<file path="src/rtl/axis_elastic_buffer.sv">
// DEPTH-entry elastic buffer on a valid/ready stream. Ready, valid and the head
// beat are all registered so neither direction has a combinational path through.
module axis_elastic_buffer #(
    parameter int DATA_SIZE   = 8,
    parameter int DEPTH       = 4,
    parameter int ALMOST_FULL = DEPTH - 1
) (
    input  logic                         clk_i,
    input  logic                         rst_clk_i,
    input  logic [DATA_SIZE-1:0]         data_i,
    input  logic                         data_last_i,
    input  logic                         data_valid_i,
    output logic                         data_ready_o,
    output logic [DATA_SIZE-1:0]         data_o,
    output logic                         data_last_o,
    output logic                         data_valid_o,
    input  logic                         data_ready_i,
    input  logic                         flush_i,
    output logic [$clog2(DEPTH+1)-1:0]   level_o,
    output logic                         almost_full_o
);

    localparam int PW = $clog2(DEPTH);
    localparam int LW = $clog2(DEPTH + 1);

    logic [DATA_SIZE:0] mem [DEPTH];
    logic [PW-1:0]      wr_ptr, rd_ptr, rd_nxt;
    logic               push, pop;
    logic [LW-1:0]      next_level;
    logic [DATA_SIZE:0] head_nxt;

    always_comb begin
        push       = data_valid_i & data_ready_o;
        pop        = data_valid_o & data_ready_i;
        next_level = level_o + LW'(push) - LW'(pop);
        rd_nxt     = rd_ptr + PW'(pop);
        // An incoming beat that lands in an otherwise empty buffer becomes the head directly.
        if (push && (level_o - LW'(pop)) == '0)
            head_nxt = {data_last_i, data_i};
        else
            head_nxt = mem[rd_nxt];
    end

    always_ff @(posedge clk_i) begin
        if (push && !flush_i && !rst_clk_i)
            mem[wr_ptr] <= {data_last_i, data_i};
    end

    always_ff @(posedge clk_i) begin
        if (rst_clk_i) begin
            wr_ptr        <= '0;
            rd_ptr        <= '0;
            level_o       <= '0;
            data_ready_o  <= 1'b0;
            data_valid_o  <= 1'b0;
            almost_full_o <= 1'b0;
            data_o        <= '0;
            data_last_o   <= 1'b0;
        end else if (flush_i) begin
            wr_ptr        <= '0;
            rd_ptr        <= '0;
            level_o       <= '0;
            data_ready_o  <= 1'b1;
            data_valid_o  <= 1'b0;
            almost_full_o <= 1'b0;
        end else begin
            if (push)
                wr_ptr <= wr_ptr + PW'(1);
            rd_ptr        <= rd_nxt;
            level_o       <= next_level;
            data_ready_o  <= next_level < LW'(DEPTH);
            data_valid_o  <= next_level != '0;
            almost_full_o <= next_level >= LW'(ALMOST_FULL);
            // Head only reloads while something is stored; when stalled rd_nxt == rd_ptr keeps it stable.
            if (next_level != '0)
                {data_last_o, data_o} <= head_nxt;
        end
    end

endmodule

</file>
<file path="config.mk">
export PLATFORM = ihp-sg13g2
export DESIGN_NAME = axis_elastic_buffer
export DESIGN_NICKNAME = d
export VERILOG_FILES = /design/src/rtl/axis_elastic_buffer.sv
export SDC_FILE = /design/constraint.sdc
export NUM_CORES = 1
export LEC_CHECK = 0
export BUFFER_PORTS_ARGS = -buffer_cell sg13g2_buf_4
export CAP_MARGIN = 10
export CORE_ASPECT_RATIO = 1.1
export CORE_MARGIN = 17
export CORE_UTILIZATION = 50
export DETAILED_ROUTE_END_ITERATION = 10
export PLACE_DENSITY = 0.8
export SYNTH_ARGS = -nofsm -noshare
export SYNTH_HDL_FRONTEND = slang
export SYNTH_SLANG_ARGS = --single-unit
</file>
<file path="constraint.sdc">
create_clock -name clk_i -period 2.5 [get_ports clk_i]
set_input_delay 0.25 -clock clk_i [delete_from_list [all_inputs] [get_ports clk_i]]
set_output_delay 0.25 -clock clk_i [all_outputs]
set_load 0.02 [all_outputs]
</file>
==> reports/qor.csv, run 1 <==
stage,metric,value,unit
final_layout,Post-Route Utilization,0.597,
final_layout,Layout area overhead,15.2,%
floorplan,Core Area,0.0113,sq mm
route,drt wl/cell,22.7,um
logic_synthesis,most common cell in the netlist,mux2_1,
power_and_ir_drop,power per cell area,271,mW/mm^2
route,DR vias,2454,
timing,Setup-failing EPs final,0,
clock_tree,post-CTS setup buffers,0,
logic_synthesis,simple-gate share of the synthesized area,0.177,
logic_synthesis,ys flop type,dfrbpq_1,
floorplan,die width,137,um
global_route,vias in the first global route,2561,
floorplan,n_taps,0,
critical_path,reg2reg start,data_ready_o,
floorplan,initial core utilization,0.519,
critical_path,CP Capture Point,data_o[1],
run_status,run status,completed,
power_and_ir_drop,Max IR drop VDD,3.58,mV
timing,RSZ-0062 raised after global routing,false,
logic_synthesis,sequential area share after synthesis,0.461,
timing,post-layout minimum cycle time,1.62,ns
floorplan,Die ar.,0.0202,sq mm
logic_synthesis,synthesized cell area,0.00584,sq mm
timing,pins over their slew limit,0,
clock_tree,CTS Root Cell,buf_4,
logic_synthesis,Mapped Cells,327,
critical_path,CP max FO,8,
placement,Final HPWL DP,7.57,mm
critical_path,Crit-path slowest cell,a221oi_1,
route,DR vias/cell,5.77,
timing,hold slack,0.142,ns
critical_path,cell mode on critical path,buf_1,
floorplan,io pins,29,
final_layout,Antenna Cells,0,
route,1st-pass router iterations,4,
logic_synthesis,mux cell area share after synthesis,0.196,
critical_path,Max stage delay on crit path,0.43,ns
critical_path,r2r setup slk,0.88,ns
route,post-detailed-route DRC marker count,0,
critical_path,WP data required,2.62,ns
placement,placed cells,415,
critical_path,WS Path Type,reg -> reg,
critical_path,CP cell instances,"and2_1, buf_1, xnor2_1, a221oi_1, buf_1, a21o_1, o21ai_1",
clock_tree,cts bufs inserted,9,
timing,Worst slew margin,0.789,
global_route,largest net degree at the start of global routing,9,
clock_tree,hold buffer count at cts,0,
critical_path,critical path depth,7,
critical_path,Startpoint Class,register,
clock_tree,Sink Count,55,
logic_synthesis,list of most frequent post-synthesis cells,"63 x mux2_1, 55 x dfrbpq_1, 34 x a21oi_1",
timing,TNS Setup,0,ns
critical_path,reg2reg end,data_o[1],
logic_synthesis,cell taking the most area after synthesis,dfrbpq_1,
min_path,hold crit path type,in -> reg,
placement,port bufs,28,
timing,clk_skew,0.00699,ns
final_layout,nets@finish,440,
route,DRT Metal2 WL,5.21,mm
critical_path,reg2reg path depth,7,
route,remaining antenna violation count,0,
flow_run,max-cap viol count,0,
global_route,gr ovfl total,0,
logic_synthesis,share of the synthesized area in the top cell type,0.461,
global_route,initial antenna violation count,0,
floorplan,Rows,29,
logic_synthesis,syn_area_per_cell,17.9,sq um
clock_tree,worst skew pair latency,0.24,ns
floorplan,Vert. Die Dim,147,um
logic_synthesis,Compound-Gate Fraction of Synth Area,0.0935,
timing,final setup margin,0.885,ns
route,WL Metal4,178,um
placement,Placer Congestion,0.471,
timing,FMAX,619,MHz
final_layout,fillers,593,
critical_path,Setup crit end kind,register,
logic_synthesis,xor-xnor portion of the synthesized cell area,0.0199,
logic_synthesis,distinct cell type count after synthesis,27,
final_layout,share of layout cells above drive strength 1,0.111,
logic_synthesis,Yosys reg bits,55,
route,WL Metal3,4.24,mm
clock_tree,TritonCTS clock tree,done,
route,final wirelength,9.63,mm
global_route,GR Util All Layers,0.0705,
power_and_ir_drop,Lkg Pwr,317,nW
critical_path,CP arrival,1.74,ns
timing,max-fanout violation count,0,
clock_tree,Clock Path Buffers,2,
clock_tree,"Reg clk slew, reported paths",0.05,ns
logic_synthesis,largest family of logic cells by synthesized area,multiplexers,
timing,worst slew pin tran,0.530,ns
critical_path,CP top delay family,compound AO/OA/AOI/OAI gates,
global_route,first-pass GRT wire length,16.1,mm
final_layout,final cell count without fillers,425,
critical_path,Worst Setup SP,data_ready_o,
timing,"Hold Vio Cnt, Final",0,
placement,worst slack at placement,0.790,ns
timing,fin crit share,0.646,
route,DRT iter0 DRCs,162,
logic_synthesis,synth warn,1,
critical_path,Bufs and invs on worst path,2,
clock_tree,H-tree Lvls,3,
logic_synthesis,synth top area cells,"dfrbpq_1 46%, mux2_1 20%, a21oi_1 5.3%",
clock_tree,post_cts resized,0,
==> final cells by class <==
class                   instances  area (sq um)  share of cell area
clock inverters                 1          5.44            0.000809
tie cells                      55           399              0.0593
flip-flops and latches         55          2690               0.400
clock buffers                   9           131              0.0194
repair buffers                 60           639              0.0949
inverters                       4          21.8             0.00324
multi-input cells             241          2840               0.422
==> worst register-to-register path, stage delays in order (launching register included) <==
cell and delay [ns]:
dfrbpq_1 0.21, and2_1 0.12, buf_1 0.17, xnor2_1 0.11
a221oi_1 0.43, buf_1 0.27, a21o_1 0.15, o21ai_1 0.04
==> per-layer routing <==
metal,GRT usage,vias up,share of wire
Metal1,-,1317,-
Metal2,0.186,1104,0.54
Metal3,0.106,33,0.44
Metal4,0,0,0.018
Metal5,0,-,0
==> how the worst min path moves through the flow <==
stage / startpoint / endpoint / slack [ns] / cells after the start
final: rst_clk_i / data_ready_o / 0.14 / 2
after CTS: rst_clk_i / data_ready_o / 0.13 / 2
after floorplan: mem[0][0] / mem[0][0] / 0.31 / 1
after global routing: rst_clk_i / data_ready_o / 0.12 / 2
after global placement: mem[1][5] / mem[1][5] / 0.32 / 1
after detailed placement: mem[0][1] / mem[0][1] / 0.32 / 1
==> cells by family (layout without fill, tap and decap cells) <==
group                     count (synthesis)  after routing
AOI/OAI and AO/OA                        56             56
xor gates and xnor gates                  8              8
buffers and inverters                    30             74
DFF                                      55             55
muxes                                    63             63
other                                     1             55
and+or+nand+nor                         114            114
==> cell usage in the layout, fill, tap and decap left out, drive strengths merged <==
cell type,count
nor2,27
nor4,14
nor2b,19
o21ai,12
nand3,1
xnor2,6
a221oi,1
dfrbpq,55
and4,1
xor2,2
nand2,12
or2,2
inv,5
and2,15
buf,69
a21oi,34
a21o,9
nand4,1
mux2,63
tiehi,55
nand2b,11
nor3,11
==> metrics by stage <==
stage                     power, mW  instance area [sq um]
after floorplan                1.46                   6230
after global placement         1.52                   6590
after detailed placement       1.52                   6590
after CTS                      1.83                   6730
after global routing           1.89                   6730
final                          1.83                   6730
==> state kept, by name, summed over array words and instances (netlist names) <==
signal	flops
mem	36
data_o	8
almost_full_o	1
data_last_o	1
data_valid_o	1
wr_ptr	2
data_ready_o	1
level_o	3
rd_ptr	2
==> power by group <==
part,internal (mW),switching (mW)
Clock,0.134,0.182
Sequential,1.27,0.0288
Combinational,0.104,0.108
Total,1.51,0.319
Power figures use the tool's default switching activity.
==> run 2, diff against run 1 <==
- PLACE_DENSITY: 0.8 -> 0.83
- clock period: 2.5 -> 1.4 ns (I/O delays scaled with it)
==> reports/qor.csv, run 2 (synthesis gave the netlist of run 1 again) <==
stage,metric,value,unit
critical_path,CP arrival,1.40,ns
timing,pins over their slew limit,0,
global_route,vias in the first global route,2634,
final_layout,nets@finish,452,
route,WL Metal4,473,um
floorplan,Vert. Die Dim,147,um
timing,post-layout minimum cycle time,1.29,ns
critical_path,Bufs and invs on worst path,1,
route,WL Metal3,4.23,mm
global_route,GR Util All Layers,0.0746,
final_layout,Layout area overhead,17.2,%
floorplan,io pins,29,
critical_path,CP cell instances,"and2_1, buf_2, mux2_1, and2_1, nor4_1, o21ai_1",
route,drt wl/cell,23.5,um
timing,Setup-failing EPs final,0,
run_status,run status,completed,
final_layout,Antenna Cells,0,
timing,FMAX,777,MHz
clock_tree,Sink Count,55,
timing,RSZ-0062 raised after global routing,false,
floorplan,Die ar.,0.0202,sq mm
final_layout,largest registers,"mem: 36 flops, data_o: 8 flops, level_o: 3 flops",
critical_path,WP data required,1.52,ns
final_layout,most frequent cells in the layout,"63 x mux2_1, 55 x dfrbpq_1, 55 x tiehi, 38 x buf_1, 37 x buf_4",
timing,Worst slew margin,0.901,
critical_path,CP max FO,8,
timing,TNS Setup,0,ns
global_route,first-pass GRT wire length,16.8,mm
clock_tree,worst skew pair latency,0.25,ns
timing,worst slew pin tran,0.248,ns
critical_path,Startpoint Class,register,
placement,port bufs,28,
route,DRT iter0 DRCs,173,
clock_tree,post_cts resized,0,
min_path,hold crit path type,in -> reg,
power_and_ir_drop,Max IR drop VDD,5.60,mV
clock_tree,Clock Path Buffers,2,
floorplan,n_taps,0,
critical_path,reg2reg start,data_valid_o,
route,final wirelength,10.3,mm
clock_tree,"Reg clk slew, reported paths",0.06,ns
timing,"Hold Vio Cnt, Final",0,
timing,fin crit share,0.919,
global_route,gr ovfl total,0,
min_path,Hold Startpoint,flush_i,
critical_path,CP top delay family,simple AND/OR/NAND/NOR gates,
clock_tree,hold buffer count at cts,0,
flow_run,max-cap viol count,0,
clock_tree,cts bufs inserted,9,
power_and_ir_drop,power per cell area,480,mW/mm^2
final_layout,"commonest non-fill, non-tap cell in the layout",mux2_1,
route,DR vias/cell,5.80,
critical_path,Max stage delay on crit path,0.22,ns
route,DRT Metal2 WL,5.56,mm
critical_path,cell mode on critical path,and2_1,
timing,max-fanout violation count,0,
critical_path,Setup crit end kind,register,
route,remaining antenna violation count,0,
placement,Placer Congestion,0.476,
final_layout,max reg flops,36,
route,post-detailed-route DRC marker count,0,
critical_path,Worst Setup SP,data_valid_o,
final_layout,post-route cell area,0.00685,sq mm
floorplan,die width,137,um
power_and_ir_drop,Lkg Pwr,308,nW
clock_tree,TritonCTS clock tree,done,
floorplan,Rows,29,
clock_tree,CTS Root Cell,buf_4,
critical_path,WS Path Type,reg -> reg,
clock_tree,H-tree Lvls,3,
final_layout,share of layout cells above drive strength 1,0.119,
final_layout,register bank with the most flops,mem,
placement,Area after DPL,0.00670,sq mm
timing,clk_skew,0.0102,ns
global_route,largest net degree at the start of global routing,9,
critical_path,Crit-path slowest cell,dfrbpq_1,
clock_tree,post-CTS setup buffers,0,
route,DR vias,2534,
floorplan,initial core utilization,0.519,
floorplan,Core Area,0.0113,sq mm
global_route,initial antenna violation count,0,
route,1st-pass router iterations,4,
placement,Final HPWL DP,8.22,mm
## run 2: per-layer routing
metal	part of all wire	global-route usage
Metal5	0	0
Metal4	0.046	0.000468
Metal3	0.41	0.102
Metal2	0.54	0.212
## run 2: path summary, 6_finish.rpt
check,endpoint,cells past startpoint,slack [ns]
worst min register to register,mem[1][1],1,0.34
worst max register to register,data_o[6],6,0.11
worst min-delay path,data_ready_o,3,0.10
worst max-delay path,data_o[6],6,0.11
## run 2: metrics by stage
step | utilization | worst slack, ns | total power [mW] | hold slack (ns) | instances
2_1_floorplan | - | 0.249 | 2.61 | 0.269 | 381
3_3_place_gp | 0.595 | 0.147 | 2.72 | 0.282 | 426
3_5_place_dp | 0.595 | 0.110 | 2.73 | 0.282 | 426
4_1_cts | 0.607 | 0.0851 | 3.30 | 0.0102 | 436
5_1_grt | 0.608 | 0.000129 | 3.41 | 0.0595 | 437
6_report | 0.608 | 0.114 | 3.28 | 0.100 | 437
## run 2: layout make-up
class                      instances  area, sq um
fill                             600         4410
multi-input combinational        241         2840
sequential                        55         2690
timing repair buffer              72          758
tie                               55          399
clock buffer                       9          131
inverter                           4         21.8
clock inverter                     1         5.44
## run 2: worst reg2reg max path: stages, from the launching register on
cell and delay [ns]:
dfrbpq_1 0.22, and2_1 0.17, buf_2 0.19, mux2_1 0.19, and2_1 0.08, nor4_1 0.20, o21ai_1 0.11
## run 2: report_power, final
part           switching [mW]  internal [mW]  total [mW]
Sequential             0.0587           2.26        2.32
Clock                   0.336          0.239       0.576
Combinational           0.192          0.192       0.384
==> run 3, diff against run 2 <==
- CORE_MARGIN: 17 -> not set
- PLACE_DENSITY: 0.83 -> 0.8
- clock period: 1.4 -> 1.45 ns (I/O delays scaled with it)
==> reports/qor.csv, run 3 (synthesis gave the netlist of run 1 again) <==
stage,metric,value,unit
critical_path,reg2reg end,data_last_o,
global_route,GR Util All Layers,0.0703,
final_layout,post-route cell area,0.00684,sq mm
min_path,"Endpoint, Worst Hold",data_ready_o,
floorplan,Die ar.,0.0205,sq mm
clock_tree,worst skew pair latency,0.23,ns
floorplan,n_taps,0,
critical_path,CP arrival,1.47,ns
min_path,depth of the worst hold-timing path,2,
final_layout,fillers,588,
placement,placed cells,424,
timing,Worst slew margin,0.834,
clock_tree,CTS Root Cell,buf_4,
timing,"Hold Vio Cnt, Final",0,
critical_path,Startpoint Class,register,
route,DR vias,2538,
floorplan,die width,138,um
final_layout,share of layout cells above drive strength 1,0.129,
critical_path,reg2reg path depth,6,
timing,fin crit share,0.933,
clock_tree,Sink Count,55,
floorplan,io pins,29,
global_route,initial antenna violation count,0,
route,WL Metal4,361,um
route,1st-pass router iterations,4,
final_layout,max reg flops,36,
final_layout,register bank with the most flops,mem,
timing,max-fanout violation count,0,
critical_path,WP data required,1.57,ns
run_status,run status,completed,
timing,worst slew pin tran,0.416,ns
final_layout,multi-input logic area,0.00285,sq mm
clock_tree,H-tree Lvls,3,
route,WL Metal3,4.26,mm
floorplan,initial core utilization,0.519,
final_layout,"commonest non-fill, non-tap cell in the layout",mux2_1,
final_layout,Storage cell area,0.00269,sq mm
final_layout,nets@finish,449,
timing,pins over their slew limit,0,
route,remaining antenna violation count,0,
clock_tree,Clock Path Buffers,2,
power_and_ir_drop,power per cell area,462,mW/mm^2
clock_tree,post_cts resized,0,
final_layout,final cell count without fillers,434,
clock_tree,"Reg clk slew, reported paths",0.05,ns
clock_tree,TritonCTS clock tree,done,
clock_tree,hold buffer count at cts,0,
placement,Placer Congestion,0.488,
power_and_ir_drop,Tot Pwr,3.16,mW
global_route,first-pass GRT wire length,16.4,mm
global_route,largest net degree at the start of global routing,9,
min_path,hold crit path type,in -> reg,
floorplan,Vert. Die Dim,148,um
critical_path,WS Path Type,reg -> reg,
timing,post-layout minimum cycle time,1.35,ns
power_and_ir_drop,Lkg Pwr,313,nW
critical_path,Setup crit end kind,register,
route,drt wl/cell,23.1,um
floorplan,Core Area,0.0113,sq mm
placement,Area after DPL,0.00668,sq mm
floorplan,Rows,29,
final_layout,Antenna Cells,0,
global_route,vias in the first global route,2643,
timing,FMAX,739,MHz
timing,Setup-failing EPs final,0,
placement,port bufs,28,
min_path,Hold Startpoint,rst_clk_i,
route,post-detailed-route DRC marker count,0,
clock_tree,cts bufs inserted,9,
final_layout,most frequent cells in the layout,"63 x mux2_1, 55 x dfrbpq_1, 55 x tiehi, 38 x buf_4, 34 x a21oi_1",
global_route,gr ovfl total,0,
power_and_ir_drop,Max IR drop VDD,4.22,mV
route,DRT Metal2 WL,5.40,mm
critical_path,r2r setup slk,0.1,ns
clock_tree,post-CTS setup buffers,0,
critical_path,reg2reg start,rd_ptr[0],
route,DRT iter0 DRCs,126,
route,DR vias/cell,5.85,
route,final wirelength,10.0,mm
timing,clk_skew,0.00560,ns
flow_run,max-cap viol count,0,
final_layout,largest registers,"mem: 36 flops, data_o: 8 flops, level_o: 3 flops",
final_layout,Layout area overhead,17.0,%
final_layout,Post-Route Utilization,0.607,
critical_path,CP max FO,8,
placement,Final HPWL DP,7.81,mm
run 3: cell count changes in the layout (fill, tap and decap cells not counted):
cell,before,now
buf_1,38,33
buf_2,4,6
buf_4,37,38
dlygate4sd3_1,1,0
nor4_1,14,13
nor4_2,0,1
run 3: worst max-delay path by stage:
stage | end | start
after global placement | mem[0][2] | rst_clk_i
final | data_last_o | rd_ptr[0]
after floorplan | data_o[0] | data_valid_o
after CTS | data_o[4] | rd_ptr[0]
after global routing | data_o[6] | rd_ptr[0]
after detailed placement | data_o[1] | rd_ptr[0]
run 3: routing by layer:
metal   global-route usage  up-vias  part of all wire
Metal3               0.102       54              0.43
Metal5                   0        -                 0
Metal2               0.190     1148              0.54
Metal4             0.00186        0             0.036
Metal1                   -     1336                 -
run 3: final cells by class:
class	count	share of cell area
multi-input cells	241	0.417
flip-flops and latches	55	0.394
repair buffers	69	0.108
tie cells	55	0.0584
clock buffers	9	0.0191
inverters	4	0.00318
clock inverters	1	0.000796
run 3: worst max-delay path, cell delays in order (launching register included):
cell	delay [ns]
dfrbpq_1	0.27
buf_1	0.21
mux2_1	0.20
mux2_1	0.11
and2_1	0.08
nor4_1	0.24
o21ai_1	0.11
run 3: power by group:
group          internal, mW  total, mW  switching, mW
clock                 0.231      0.537          0.306
combinational         0.186      0.381          0.195
sequential             2.19       2.24         0.0525
total                  2.60       3.16          0.553
run 3: stage by stage:
step                 TNS, ns  hold slack [ns]  setup slack [ns]
floorplan                  0            0.274             0.299
finish                     0           0.0432            0.0976
CTS                        0           0.0348            0.0526
detailed placement         0            0.289             0.106
global placement           0            0.290             0.116
global route        -0.00163           0.0144          -0.00163
